[src/rtl/branch_hazard_ctrl_if.sv]
// Bundle between the ID/EX pipeline stages and the branch/hazard controller.
// Inputs come from the pipeline; outputs steer PC selection, stall and flush.
interface branch_hazard_ctrl_if #(
  parameter int CNTW = 16
);
  logic            id_valid;
  logic [4:0]      id_opCode;
  logic            ex_flagWr;
  logic            alu_Cout;
  logic            alu_Zout;
  logic            pcSrc;
  logic            flush;
  logic            stall;
  logic            bubble;
  logic            brTaken;
  logic            C_reg;
  logic            Z_reg;
  logic [CNTW-1:0] br_total;
  logic [CNTW-1:0] br_taken;

  modport slave (
    input  id_valid, id_opCode, ex_flagWr, alu_Cout, alu_Zout,
    output pcSrc, flush, stall, bubble, brTaken, C_reg, Z_reg, br_total, br_taken
  );

  modport master (
    output id_valid, id_opCode, ex_flagWr, alu_Cout, alu_Zout,
    input  pcSrc, flush, stall, bubble, brTaken, C_reg, Z_reg, br_total, br_taken
  );
endinterface

[src/rtl/branch_hazard_ctrl.sv]
// Resolves conditional branches in ID against the architectural C/Z flags,
// stalls one cycle on a flag hazard and flushes IF/ID after taken branches.
//
//   state | meaning
//   RUN   | normal issue; branches resolve in their ID cycle
//   HOLD  | one-cycle stall while EX writes the flags the branch needs
//   FLUSH | extra flush cycles after a taken branch; ID contents ignored
module branch_hazard_ctrl #(
  parameter int FLUSH_CYCLES = 1,
  parameter int CNTW         = 16
) (
  input logic                 clk,
  input logic                 rst,
  branch_hazard_ctrl_if.slave bus
);

  typedef enum logic [1:0] {RUN, HOLD, FLUSH} state_e;

  state_e          state_q, state_d;
  logic [2:0]      cnt_q, cnt_d;
  logic            c_q, z_q;
  logic [CNTW-1:0] tot_q, tkn_q;

  logic is_br;
  logic cond;
  logic resolve;
  logic pc_src, flush, stall, bubble, br_taken;

  assign is_br = bus.id_valid & (bus.id_opCode[4:2] == 3'b101);

  always_comb begin
    cond = 1'b0;
    unique case (bus.id_opCode[1:0])
      2'b00: cond = z_q;
      2'b01: cond = ~z_q;
      2'b10: cond = c_q;
      2'b11: cond = ~c_q;
      default: cond = 1'b0;
    endcase
  end

  always_comb begin
    state_d  = state_q;
    cnt_d    = cnt_q;
    resolve  = 1'b0;
    pc_src   = 1'b0;
    flush    = 1'b0;
    stall    = 1'b0;
    bubble   = 1'b0;
    br_taken = 1'b0;

    if (rst) begin
      unique case (state_q)
        RUN: begin
          if (is_br && bus.ex_flagWr) begin
            stall   = 1'b1;
            bubble  = 1'b1;
            state_d = HOLD;
          end else begin
            resolve = is_br;
          end
        end
        HOLD: begin
          // EX now holds the bubble, so the flags are settled
          resolve = is_br;
          state_d = RUN;
        end
        FLUSH: begin
          flush = 1'b1;
          cnt_d = cnt_q - 3'd1;
          if (cnt_q <= 3'd1) state_d = RUN;
        end
        default: state_d = RUN;
      endcase

      if (resolve) begin
        br_taken = cond;
        pc_src   = cond;
        flush    = cond;
        if (cond && (FLUSH_CYCLES > 1)) begin
          cnt_d   = 3'(FLUSH_CYCLES - 1);
          state_d = FLUSH;
        end
      end
    end
  end

  always_ff @(posedge clk) begin
    if (!rst) begin
      state_q <= RUN;
      cnt_q   <= '0;
      c_q     <= 1'b0;
      z_q     <= 1'b0;
      tot_q   <= '0;
      tkn_q   <= '0;
    end else begin
      state_q <= state_d;
      cnt_q   <= cnt_d;
      if (bus.ex_flagWr) begin
        c_q <= bus.alu_Cout;
        z_q <= bus.alu_Zout;
      end
      if (resolve) begin
        tot_q <= tot_q + 1'b1;
        if (cond) tkn_q <= tkn_q + 1'b1;
      end
    end
  end

  assign bus.pcSrc    = pc_src;
  assign bus.flush    = flush;
  assign bus.stall    = stall;
  assign bus.bubble   = bubble;
  assign bus.brTaken  = br_taken;
  assign bus.C_reg    = c_q;
  assign bus.Z_reg    = z_q;
  assign bus.br_total = tot_q;
  assign bus.br_taken = tkn_q;

endmodule

[src/flat_wrapper.sv]
// flat-port wrapper written by rule: the top's interface ports become plain ports
module branch_hazard_ctrl_flat 
#(
  parameter int FLUSH_CYCLES = 1,
  parameter int CNTW         = 16
)
  (clk, rst, bus_id_valid, bus_id_opCode, bus_ex_flagWr, bus_alu_Cout, bus_alu_Zout, bus_pcSrc, bus_flush, bus_stall, bus_bubble, bus_brTaken, bus_C_reg, bus_Z_reg, bus_br_total, bus_br_taken);
  branch_hazard_ctrl_if #(.CNTW(CNTW)) bus_i ();
  input logic clk;
  input logic rst;
  input wire logic [$bits(bus_i.id_valid)-1:0] bus_id_valid;
  input wire logic [$bits(bus_i.id_opCode)-1:0] bus_id_opCode;
  input wire logic [$bits(bus_i.ex_flagWr)-1:0] bus_ex_flagWr;
  input wire logic [$bits(bus_i.alu_Cout)-1:0] bus_alu_Cout;
  input wire logic [$bits(bus_i.alu_Zout)-1:0] bus_alu_Zout;
  output wire logic [$bits(bus_i.pcSrc)-1:0] bus_pcSrc;
  output wire logic [$bits(bus_i.flush)-1:0] bus_flush;
  output wire logic [$bits(bus_i.stall)-1:0] bus_stall;
  output wire logic [$bits(bus_i.bubble)-1:0] bus_bubble;
  output wire logic [$bits(bus_i.brTaken)-1:0] bus_brTaken;
  output wire logic [$bits(bus_i.C_reg)-1:0] bus_C_reg;
  output wire logic [$bits(bus_i.Z_reg)-1:0] bus_Z_reg;
  output wire logic [$bits(bus_i.br_total)-1:0] bus_br_total;
  output wire logic [$bits(bus_i.br_taken)-1:0] bus_br_taken;
  assign bus_i.id_valid = bus_id_valid;
  assign bus_i.id_opCode = bus_id_opCode;
  assign bus_i.ex_flagWr = bus_ex_flagWr;
  assign bus_i.alu_Cout = bus_alu_Cout;
  assign bus_i.alu_Zout = bus_alu_Zout;
  assign bus_pcSrc = bus_i.pcSrc;
  assign bus_flush = bus_i.flush;
  assign bus_stall = bus_i.stall;
  assign bus_bubble = bus_i.bubble;
  assign bus_brTaken = bus_i.brTaken;
  assign bus_C_reg = bus_i.C_reg;
  assign bus_Z_reg = bus_i.Z_reg;
  assign bus_br_total = bus_i.br_total;
  assign bus_br_taken = bus_i.br_taken;
  branch_hazard_ctrl #(.FLUSH_CYCLES(FLUSH_CYCLES), .CNTW(CNTW)) u_core (.clk(clk), .rst(rst), .bus(bus_i));
endmodule
[config.mk]
export PLATFORM = asap7
export DESIGN_NAME = branch_hazard_ctrl_flat
export DESIGN_NICKNAME = d
export VERILOG_FILES = /design/src/rtl/branch_hazard_ctrl_if.sv /design/src/rtl/branch_hazard_ctrl.sv /design/src/flat_wrapper.sv
export SDC_FILE = /design/constraint.sdc
export NUM_CORES = 1
export LEC_CHECK = 0
export ABC_AREA = 1
export ABC_CLOCK_PERIOD_IN_PS = 310
export BUFFER_PORTS_ARGS = -buffer_cell BUFx2_ASAP7_75t_R
export CORE_ASPECT_RATIO = 1.5
export CORE_MARGIN = 1
export CORE_UTILIZATION = 30
export CORNER = TC
export DETAILED_ROUTE_END_ITERATION = 8
export PLACE_DENSITY = 0.6
export SYNTH_ARGS = -nofsm -noshare
export SYNTH_HDL_FRONTEND = slang
export SYNTH_SLANG_ARGS = --single-unit
export TNS_END_PERCENT = 20
[constraint.sdc]
# times in ps, capacitances in fF
create_clock -name clk -period 310 [get_ports clk]
set_input_delay 46.5 -clock clk [delete_from_list [all_inputs] [get_ports clk]]
set_output_delay 46.5 -clock clk [all_outputs]
set_load 0.5 [all_outputs]
* Word level (Yosys, flattened, before mapping)
Cells that the tools add are included.
** Cells by class
- Add/subtract/negate cells :: 3
- Multiply operators :: 0
- Divide/modulo/power cells :: 0
- Magnitude comparators :: 1
- Eq/ne operators :: 8
- Shifts and indexed selects :: 0
- Multiplexer cells :: 16
- Bitwise logic cells :: 3
- Reduce and logical (&&, ||, !) cells :: 5
** Operator list (number)
- $add 16x1->16 const B :: 2
- $mux 1 :: 11
- $eq 2x2->1 const B :: 3
- $eq 2x1->1 const B :: 2
- $logic_not 2->1 :: 2
- $mux 2 :: 2
- $ne 2x1->1 const B :: 2
- $pmux 1 s4 :: 1
- $pmux 2 s2 :: 1
- $reduce_and 2->1 :: 2
- $eq 3x3->1 const B :: 1
- $le 3x1->1 const B :: 1
- $sub 3x1->3 const B :: 1
- $not 1->1 :: 2
- $pmux 1 s2 :: 1
- $and 1x1->1 :: 1
- $logic_and 1x1->1 :: 1
** Storage, ports and cells
- Bits in registers :: 39
- Bits in latches :: 0
- RAM bits :: 0
- Bits in read-only memories :: 0
- Input port bits :: 11
- Output and inout port bits :: 39
- Word-level logic and storage cells :: 42
- Memories :: 0

* Logic depth before layout (Yosys ltp)
Gate-level depths: netlist (run 1).
- Depth after elaboration :: 8
- Depth in mapped cells :: 10
- Gate-level depth less buffers :: 9

* Worst setup path after synthesis (run 1)
No wires, ideal clock.
- Kind :: input -> register
- Start point :: input rst
- End point :: register u_core.tkn_q[10], in the netlist u_core.bus.br_taken[10]
- Setup time :: 20.9 ps
- Arrival :: 236.8 ps
- Required time :: 289.1 ps
- Slack :: 52.3 ps
- Cell stages on the path :: 9
- Path buffers :: 1
- Cells stage by stage :: BUFx6f INVx4 AOI21x1 INVx2 NOR2x2 OAI21x1 NOR2x2 NAND2x2 AOI21x1
** Between the ends
- Word-level cells in the longest chain between the ends :: 2
** RTL lines
- start, declared :: RTL line flat_wrapper.sv:10 : input logic rst;
- $mux 1 :: RTL line branch_hazard_ctrl.sv:52 : if (rst) begin
- $reduce_and 2->1 (no line)
- end signal, assigned :: RTL line branch_hazard_ctrl.sv:105 : if (cond) tkn_q <= tkn_q + 1'b1;
- end, declared :: RTL line branch_hazard_ctrl.sv:22 : logic [CNTW-1:0] tot_q, tkn_q;
Parallel ways exist; a longest one is shown, timed or not.
A chain may end at the register's enable or synchronous reset.

* Final worst setup path (run 1)
- Start point :: register u_core.z_q, in the netlist u_core.bus.Z_reg
- End point :: output bus_brTaken
** Between the ends
- Word-level cells in the longest chain between the ends :: 4
** RTL lines
- start, declared :: RTL line branch_hazard_ctrl.sv:21 : logic c_q, z_q;
- start signal, assigned :: RTL line branch_hazard_ctrl.sv:101 : z_q <= bus.alu_Zout;
- $not 1->1 :: RTL line branch_hazard_ctrl.sv:35 : 2'b01: cond = ~z_q;
- $pmux 1 s4 * :: RTL line branch_hazard_ctrl.sv:33 : unique case (bus.id_opCode[1:0])
- $mux 1 * :: RTL line branch_hazard_ctrl.sv:76 : if (resolve) begin
- $mux 1 * :: RTL line branch_hazard_ctrl.sv:52
- end, declared :: RTL line flat_wrapper.sv:20 : output wire logic [$bits(bus_i.brTaken)-1:0] bus_brTaken;
Mark *: on every way between the ends. The rest lies on a longest branch, timed or not.

==> flow_metrics.env, run 1 <==
export IMPL_synth_avg_cell_area_um2=0.117
export IMPL_cts_buffers=5
export IMPL_fmax_ghz=3.48
export IMPL_clock_skew_ps=3.04
export IMPL_rsz0062_at_grt="no"
export IMPL_max_vdd_ir_drop_mv=2.13
export IMPL_min_period_ps=287
export IMPL_ant_nets=0
export IMPL_cp_start_kind="flop"
export IMPL_cts_root_buffer="BUFx4"
export IMPL_worst_r2r_endpoint="u_core.bus.br_taken[9]$_SDFFE_PN0P_"
export IMPL_fp_dieArea_um2=148
export IMPL_netlist_area_leader_share_pct=33.1
export IMPL_seqCellArea_um2=10.2
export IMPL_numClockSinks=35
export IMPL_dr_total_vias=2116
export IMPL_coreArea_um2=99.7
export IMPL_grt_pass1_vias=2219
export IMPL_hpwl_um=469
export IMPL_synth_area_leaders="DFFHQNx1 (33%), NAND2x1 (11%), NOR2x1 (11%)"
export IMPL_diodes=0
export IMPL_postCtsSetupBuffers=0
export IMPL_synth_ff_type="DFFHQNx1"
export IMPL_hold_depth=2
export IMPL_finalNetCount=328
export IMPL_clock_latency_ps=56
export IMPL_post_cts_resized=0
export IMPL_path_clk_slew_ps=23
export IMPL_cp_end_kind="output pin"
export IMPL_fillers=554
export IMPL_grtUsageTotal_pct=5.09
export IMPL_portBuffers=49
export IMPL_route_m4_wl_um=33
export IMPL_wl_m2_um=199
export IMPL_ys_warn_count=1
export IMPL_viasPerCell=5.19
export IMPL_grt_pass1_wl_um=967
export IMPL_slew_violations=0
export IMPL_r2r_slack_ps=42
export IMPL_worstPathMaxFanout=6
export IMPL_avgRoutedWirePerCell_um=1.40
export IMPL_drt_pass1_iter_count=3
export IMPL_placed_area_um2=36.8
export IMPL_fin_area_um2=37.9
export IMPL_gp_congestion=0.534
export IMPL_die_width_um=10.3
export IMPL_syn2layout_area_growth_pct=22.9
export IMPL_critPathArrivalTime_ps=241
export IMPL_cts_max_level=2
export IMPL_worst_pin_slew_ps=87.4
export IMPL_pwr_density_cell_mw_per_mm2=7010
export IMPL_drc_errors=0
export IMPL_grt_overflow=0
export IMPL_hold_buffers=0
export IMPL_min_to="u_core.bus.C_reg$_SDFFE_PN0P_"
export IMPL_multi_input_area_um2=17.6
export IMPL_setup_viol=0
export IMPL_critPathKind="flop to output pin"
export IMPL_synth_distinct_cells=23
export IMPL_synth_nets=274
export IMPL_r2r_start="u_core.bus.br_taken[0]$_SDFFE_PN0P_"
export IMPL_drtIter0Drc=13
export IMPL_cp_required_ps=264
export IMPL_slew_headroom_pct=72.7
export IMPL_outcome="completed"
export IMPL_synth_area_um2=30.8
export IMPL_maxCapViolCount=0
export IMPL_yosys_area_top_type="DFFHQNx1"
export IMPL_ioPinCount=50
export IMPL_die_h_um=14.4
export IMPL_synthArstFlopShare_pct=0
export IMPL_finalHoldViolCount=0
export IMPL_period_share_pct=92.6
export IMPL_drt_total_wl_um=571
export IMPL_cts_tree="done"
export IMPL_finalSetupTns_ps=0
export IMPL_synthCells=263
export IMPL_hold_start="bus_alu_Cout"
export IMPL_fp_row_count=45
export IMPL_wl_m3_um=309
export IMPL_cts_path_max_buffers=2
export IMPL_ff2ff_path_depth=8
export IMPL_grt_start_max_net_pins=25
export IMPL_synth_seq_cells=35
export IMPL_synth_seq_area_share_pct=33.1
export IMPL_worstHoldPathType="input pin to flop"
export IMPL_drive_gt1_share_pct=28.0
export IMPL_power_static_leakage_uw=0.0318
export IMPL_initial_core_util_pct=30.9
kinds of logic after synthesis:
family	share of synthesized area, %
AND/OR/NAND/NOR	36.8
AO/OA/AOI/OAI	19.1
flip-flops	33.1
XOR/XNOR	1.04
buffers and inverters	9.89
worst max-delay path, cell delays in order (launching register included):
cell      delay [ps]
DFFHQNx1          50
INVx1             18
NAND2x1           21
AOI21x1           21
INVx1             12
AOI21x1           32
BUFx2             29
cell usage in the layout (no fill, tap or decap):
cell type	n
BUFx4	5
INVx2	2
AOI211x1	3
OAI21x1	12
NOR2x2	4
AOI21x1	24
NAND2x1	40
OA21x2	8
NOR3x1	5
AND4x1	4
BUFx3	6
OR3x1	1
DFFHQNx1	35
NAND2x2	2
BUFx24	1
XOR2x2	2
INVx3	2
AO21x1	4
NOR2x1	37
BUFx2	49
INVx1	48
AND2x2	7
AND3x1	10
INVx4	1
NAND3x1	6
cell usage after synthesis (5+ instances only):
cell,instances
DFFHQNx1,35
BUFx2,5
NAND2x1,40
AND2x2,7
INVx1,48
NOR3x1,5
AND3x1,10
NOR2x1,37
OAI21x1,12
OA21x2,8
NAND3x1,6
AOI21x1,24
power by group:
group / internal, uW / switching, uW / total (uW) / leakage [uW]
Sequential: 133 / 0.342 / 134 / 0.00767
Combinational: 7.06 / 10.4 / 17.5 / 0.0226
Clock: 63.8 / 50.4 / 114 / 0.00147
how the worst max path moves through the flow:
stage,endpoint,slack (ps),from,cells after the start
2_1_floorplan,u_core.bus.br_taken[10]$_SDFFE_PN0P_,52,rst,9
3_3_place_gp,u_core.bus.br_taken[9]$_SDFFE_PN0P_,43,u_core.bus.br_taken[0]$_SDFFE_PN0P_,8
3_5_place_dp,u_core.bus.br_taken[9]$_SDFFE_PN0P_,39,u_core.bus.br_taken[0]$_SDFFE_PN0P_,8
4_1_cts,bus_brTaken,18,u_core.bus.Z_reg$_SDFFE_PN0P_,6
5_1_grt,bus_brTaken,7,u_core.bus.Z_reg$_SDFFE_PN0P_,6
6_report,bus_brTaken,23,u_core.bus.Z_reg$_SDFFE_PN0P_,6
layout make-up:
| cell class | instances | share of cell area (%) |
|---|---|---|
| sequential | 35 | 26.9 |
| inverter | 51 | 6.08 |
| multi-input combinational | 169 | 46.4 |
| timing repair buffer | 55 | 10.8 |
| clock inverter | 2 | 0.385 |
| tap | 90 | 6.93 |
| clock buffer | 6 | 2.50 |
metal layers:
metal / share of wire (%) / global-route usage (%)
M2: 35 / 8.89
M3: 54 / 11.4
M4: 5.8 / 2.17
M5: 4.9 / 2.13
M6: 0 / 0
M7: 0 / 0
stage by stage:
| stage | hold slack (ps) | util, % | setup WS [ps] | power, uW | instances |
|---|---|---|---|---|---|
| final | 11.6 | 38.0 | 22.9 | 265 | 408 |
| after global routing | 8.30 | 38.0 | 7.17 | 274 | 408 |
| after CTS | 9.91 | 38.0 | 18.1 | 269 | 408 |
| after detailed placement | 53.2 | 36.9 | 38.8 | 157 | 400 |
| after global placement | 52.7 | 36.9 | 43.3 | 157 | 400 |
| after floorplan | 49.3 | - | 52.3 | 153 | 263 |
Power figures use the tool's default switching activity.
==> run 2: changes to the inputs <==
- ABC_AREA: 1 -> 0
==> run 2 against run 1 <==
- register-to-register slack worse by 14 ps
- hold slack better by 14 ps
- clock power down 16%
- critical path depth down 1
- cell area fell by 10%
- cell count decreased by 11%
- non-clock buffer count rose by 2
- maximum frequency fell by 4.7%
- via count is 4.8% lower
- worst setup slack lost 14 ps
- clock-buffer cell count stayed put
- flip-flop and latch count did not move
==> flow_metrics.env, run 2 <==
export IMPL_outcome="completed"
export IMPL_worstHoldPathType="input pin to flop"
export IMPL_synth_seq_area_share_pct=37.2
export IMPL_wl_m3_um=271
export IMPL_ys_warn_count=1
export IMPL_slew_headroom_pct=76.1
export IMPL_cp_end_kind="output pin"
export IMPL_cts_root_buffer="BUFx4"
export IMPL_fp_dieArea_um2=134
export IMPL_crit_slowest_cell="DFFHQNx1"
export IMPL_pwr_density_cell_mw_per_mm2=7550
export IMPL_drtIter0Drc=30
export IMPL_path_clk_slew_ps=23
export IMPL_synth_area_um2=27.4
export IMPL_fmax_ghz=3.32
export IMPL_gp_congestion=0.553
export IMPL_clock_latency_ps=56
export IMPL_cts_tree="done"
export IMPL_grt_pass1_wl_um=905
export IMPL_whs_ps=25.6
export IMPL_synth_seq_cells=35
export IMPL_worst_pin_slew_ps=76.6
export IMPL_final_common_cell="BUFx2"
export IMPL_synth_nets=234
export IMPL_post_cts_resized=0
export IMPL_drive_gt1_share_pct=37.0
export IMPL_fp_row_count=43
export IMPL_grt_start_max_net_pins=42
export IMPL_diodes=0
export IMPL_placed_area_um2=33.1
export IMPL_dr_total_vias=2014
export IMPL_netlist_area_leader_share_pct=37.2
export IMPL_coreArea_um2=90.3
export IMPL_finalHoldViolCount=0
export IMPL_mostFrequentLayoutCells="BUFx2 (49), INVx1 (44), DFFHQNx1 (35)"
export IMPL_route_m4_wl_um=38
export IMPL_max_vdd_ir_drop_mv=2.23
export IMPL_dp_cells=353
export IMPL_total_power_uw=257
export IMPL_clock_skew_ps=3.52
export IMPL_yosys_area_top_type="DFFHQNx1"
export IMPL_grt_overflow=0
export IMPL_crit_start="u_core.state_q[0]$_SDFFE_PN0P_"
export IMPL_syn2layout_area_growth_pct=24.2
export IMPL_crit_family="simple AND/OR/NAND/NOR gates"
export IMPL_ant_nets=0
export IMPL_critPathKind="flop to output pin"
export IMPL_power_static_leakage_uw=0.0318
export IMPL_wl_m2_um=208
export IMPL_synth_ff_type="DFFHQNx1"
export IMPL_hpwl_um=412
export IMPL_synth_area_leaders="DFFHQNx1 (37%), INVx1 (7.0%), OR3x1 (5.7%)"
export IMPL_synthTopCellsByCount="INVx1 (44), DFFHQNx1 (35), OR3x1 (18)"
export IMPL_worstPathMaxFanout=17
export IMPL_die_width_um=9.81
export IMPL_drt_total_wl_um=540
export IMPL_cp_num_buf_inv=2
export IMPL_cpPeakStageDelay_ps=54
export IMPL_period_share_pct=97.1
export IMPL_layout_cells_non_filler=362
export IMPL_yosysMostFrequentCell="INVx1"
export IMPL_initial_core_util_pct=30.4
export IMPL_grt_pass1_vias=2065
export IMPL_hold_start="bus_id_opCode[2]"
export IMPL_fin_area_um2=34.1
export IMPL_avgRoutedWirePerCell_um=1.49
export IMPL_synthCells=223
export IMPL_finalSetupTns_ps=0
export IMPL_maxCapViolCount=0
export IMPL_rsz0062_at_grt="no"
export IMPL_cts_path_max_buffers=2
export IMPL_cp_required_ps=264
export IMPL_cp_start_kind="flop"
export IMPL_min_period_ps=301
export IMPL_die_h_um=13.7
export IMPL_drc_errors=0
export IMPL_finalNetCount=286
export IMPL_slew_violations=0
export IMPL_r2r_start="u_core.bus.br_total[4]$_SDFFE_PN0P_"
export IMPL_drt_pass1_iter_count=3
export IMPL_numClockSinks=35
export IMPL_grtUsageTotal_pct=5.14
export IMPL_crit_chain="AND2x4 > OR5x1 > BUFx6f > NOR2x1 > BUFx2"
export IMPL_cts_max_level=2
export IMPL_setup_viol=0
export IMPL_viasPerCell=5.56
export IMPL_synth_avg_cell_area_um2=0.123
export IMPL_synthArstFlopShare_pct=0
export IMPL_cts_buffers=5
export IMPL_ioPinCount=50
export IMPL_synth_distinct_cells=33
export IMPL_portBuffers=49
export IMPL_critPathArrivalTime_ps=255
## run 2: cell count changes in the layout (fill, tap and decap cells not counted), sizes merged, moves of 13 or more
cell   delta
NAND2    -35
AOI21    -22
OR4      +13
NOR2     -36
OR3      +17
## run 2: timing repair
action / CTS / global route
hold buffers: 0 / 0
endpoints found under the setup margin: 3 / 0
setup buffers: 1 / 0
## run 2: cells by family (layout without fill, tap and decap cells)
family | after synthesis | in the layout | share of synthesized area, %
AO/OA/AOI/OAI | 34 | 34 | 14.9
XOR/XNOR | 8 | 8 | 4.73
buffers and inverters | 56 | 109 | 11.2
flip-flops | 35 | 35 | 37.2
AND/OR/NAND/NOR | 90 | 90 | 32.0
## run 2: final cells by class
cell class	count	area [um2]
clock inverter	2	0.175
sequential	35	10.2
clock buffer	6	0.714
fill	487	56.2
timing repair buffer	57	4.39
multi-input combinational	132	14.2
tap	86	2.51
inverter	44	1.92
## run 2: stage by stage
stage          util (%)  setup slack [ps]
2_1_floorplan         -              28.0
3_3_place_gp       36.7              16.0
3_5_place_dp       36.7              13.3
4_1_cts            37.7              8.08
5_1_grt            37.7              1.76
6_report           37.7              8.85
## run 2: worst register-to-register path: cells and delay by family, from the launching register on
family          cells  stage delay (ps)
simple gates        4              191
compound gates      1               18
flops               1               63
## run 2: worst paths after layout
path | end | slack [ps] | depth (start not counted)
worst max-delay path | bus_brTaken | 9 | 5
worst min-delay path | u_core.state_q[0]$_SDFFE_PN0P_ | 26 | 3
worst max register to register | u_core.bus.br_total[11]$_SDFFE_PN0P_ | 28 | 5
worst min register to register | u_core.bus.br_taken[3]$_SDFFE_PN0P_ | 58 | 1
## run 2: layer usage
metal	vias to the layer above	part of all wire (%)	track usage (%)
M7	-	0	0
M6	0	0	0
M5	0	4.1	1.98
M4	31	7.0	1.98
M3	113	50	10.6
M2	1007	39	10.4
M1	863	-	-
## run 2: power by group
group | total (uW) | internal [uW] | switching (uW) | leakage [uW]
combinational | 24.2 | 10.1 | 14.1 | 0.0231
sequential | 137 | 136 | 1.71 | 0.00768
clock | 95.6 | 46.0 | 49.6 | 0.00111
==> run 3: changes to the inputs <==
- ABC_CLOCK_PERIOD_IN_PS: 310 -> 300
- BUFFER_PORTS_ARGS: -buffer_cell BUFx2_ASAP7_75t_R -> not set
- DONT_BUFFER_PORTS: not set -> 1
- GPL_ROUTABILITY_DRIVEN: not set -> 0
- PLACE_DENSITY: 0.6 -> 0.55
- clock period: 310 -> 300 ps (I/O delays scaled with it)
==> run 3 against run 2 <==
- via count down 4.9%
- clock skew down 0.26 ps
- worst setup slack better by 10 ps
- global-route usage down 0.084 points
- register-to-register slack worse by 9 ps
- clock-buffer cell count up 1
==> flow_metrics.env, run 3 (synthesis gave the netlist of run 2 again) <==
export IMPL_fin_area_um2=30.6
export IMPL_drt_pass1_iter_count=3
export IMPL_wl_m3_um=288
export IMPL_post_route_util_pct=33.9
export IMPL_min_to="u_core.bus.C_reg$_SDFFE_PN0P_"
export IMPL_maxCapViolCount=0
export IMPL_grt_pass1_vias=1849
export IMPL_cp_end_kind="flop"
export IMPL_slew_violations=0
export IMPL_ff2ff_path_depth=6
export IMPL_cts_path_max_buffers=2
export IMPL_cts_tree="done"
export IMPL_critPathKind="flop to flop"
export IMPL_hold_start="bus_ex_flagWr"
export IMPL_finalNetCount=239
export IMPL_dr_total_vias=1915
export IMPL_mostFrequentLayoutCells="INVx1 (44), DFFHQNx1 (35), OR3x1 (18)"
export IMPL_min_period_ps=281
export IMPL_total_power_uw=262
export IMPL_cp_start_kind="flop"
export IMPL_hold_depth=1
export IMPL_worstHoldPathType="input pin to flop"
export IMPL_setup_viol=0
export IMPL_avgRoutedWirePerCell_um=1.74
export IMPL_die_h_um=13.7
export IMPL_die_width_um=9.81
export IMPL_initial_core_util_pct=30.4
export IMPL_finalHoldViolCount=0
export IMPL_worst_pin_slew_ps=101
export IMPL_coreArea_um2=90.3
export IMPL_grt_overflow=0
export IMPL_worstPathMaxFanout=17
export IMPL_diodes=0
export IMPL_power_static_leakage_uw=0.0264
export IMPL_drive_gt1_share_pct=24.0
export IMPL_hpwl_um=397
export IMPL_top_layer="M5"
export IMPL_worst_r2r_endpoint="u_core.bus.br_total[11]$_SDFFE_PN0P_"
export IMPL_slew_headroom_pct=68.4
export IMPL_fp_row_count=43
export IMPL_setup_slack_ps=18.8
export IMPL_cts_buffers=5
export IMPL_viasPerCell=6.08
export IMPL_fillers=472
export IMPL_period_share_pct=93.7
export IMPL_clock_skew_ps=3.26
export IMPL_post_cts_resized=0
export IMPL_path_clk_slew_ps=22
export IMPL_outcome="completed"
export IMPL_cts_root_buffer="BUFx4"
export IMPL_drt_total_wl_um=547
export IMPL_cp_required_ps=344
export IMPL_wl_m2_um=180
export IMPL_syn2layout_area_growth_pct=11.6
export IMPL_critPathArrivalTime_ps=326
export IMPL_clock_latency_ps=56
export IMPL_fp_dieArea_um2=134
export IMPL_drtIter0Drc=45
export IMPL_numClockSinks=35
export IMPL_portBuffers=0
export IMPL_fmax_ghz=3.56
export IMPL_drc_errors=0
export IMPL_route_m4_wl_um=45
export IMPL_r2r_start="u_core.state_q[0]$_SDFFE_PN0P_"
export IMPL_finalSetupTns_ps=0
export IMPL_r2r_slack_ps=19
export IMPL_pwr_density_cell_mw_per_mm2=8550
export IMPL_rsz0062_at_grt="no"
export IMPL_final_common_cell="INVx1"
export IMPL_ant_nets=0
export IMPL_cts_max_level=2
export IMPL_grtUsageTotal_pct=5.06
export IMPL_ioPinCount=50
export IMPL_placed_area_um2=29.4
export IMPL_grt_pass1_wl_um=861
export IMPL_grt_start_max_net_pins=25
export IMPL_dp_worst_setup_slack_ps=16.8
export IMPL_max_vdd_ir_drop_mv=2.15
run 3: cell count changes in the layout (fill, tap and decap cells not counted), sizes merged:
cell	delta
BUF	-46
INV	-1
run 3: report_power, final:
part | leakage [uW] | switching [uW] | internal (uW)
Combinational | 0.0176 | 12.1 | 7.69
Clock | 0.00112 | 48.7 | 51.5
Sequential | 0.00768 | 1.64 | 140
Total | 0.0264 | 62.4 | 199
run 3: metrics by stage:
stage | hold WS [ps] | instances
6_report | 3.39 | 315
5_1_grt | 0.279 | 315
4_1_cts | 2.23 | 312
3_5_place_dp | 49.2 | 303
3_3_place_gp | 49.8 | 303
2_1_floorplan | 54.7 | 223
run 3: layer usage:
metal / global-route usage (%) / vias up
M6: 0 / 0
M4: 2.31 / 37
M7: 0 / -
M3: 10.9 / 91
M2: 8.76 / 1020
M1: - / 767
M5: 2.71 / 0
run 3: worst max-delay path by stage:
| stage | cells past startpoint | from | slack, ps | end |
|---|---|---|---|---|
| 6_report | 6 | u_core.state_q[0]$_SDFFE_PN0P_ | 19 | u_core.bus.br_total[11]$_SDFFE_PN0P_ |
| 5_1_grt | 4 | u_core.state_q[0]$_SDFFE_PN0P_ | 12 | bus_pcSrc |
| 4_1_cts | 4 | u_core.bus.C_reg$_SDFFE_PN0P_ | 0.2 | bus_pcSrc |
| 3_5_place_dp | 6 | u_core.state_q[0]$_SDFFE_PN0P_ | 17 | u_core.bus.br_total[11]$_SDFFE_PN0P_ |
| 3_3_place_gp | 6 | u_core.state_q[0]$_SDFFE_PN0P_ | 19 | u_core.bus.br_total[11]$_SDFFE_PN0P_ |
| 2_1_floorplan | 5 | u_core.bus.br_total[2]$_SDFFE_PN0P_ | 18 | u_core.bus.br_total[11]$_SDFFE_PN0P_ |
run 3: worst max-delay path: stages, from the launching register on:
cell	delay, ps
DFFHQNx1	54
AND2x4	23
OR5x1	50
BUFx6f	30
OR5x1	65
OAI21x1	18
AND3x2	29
run 3: layout make-up:
type,instances,area [um2],share of cell area (%)
multi-input cells,132,14.2,46.2
flip-flops and latches,35,10.2,33.3
well taps,86,2.51,8.19
inverters,44,1.92,6.29
repair buffers,10,0.919,3.00
clock buffers,7,0.831,2.71
clock inverters,1,0.0729,0.238
run 3: repair_timing:
action / in CTS / in global routing
endpoints found under the setup margin: 0 / 3
setup buffers: 0 / 3
endpoints found under the hold margin: 24 / 0
hold buffers: 1 / 0
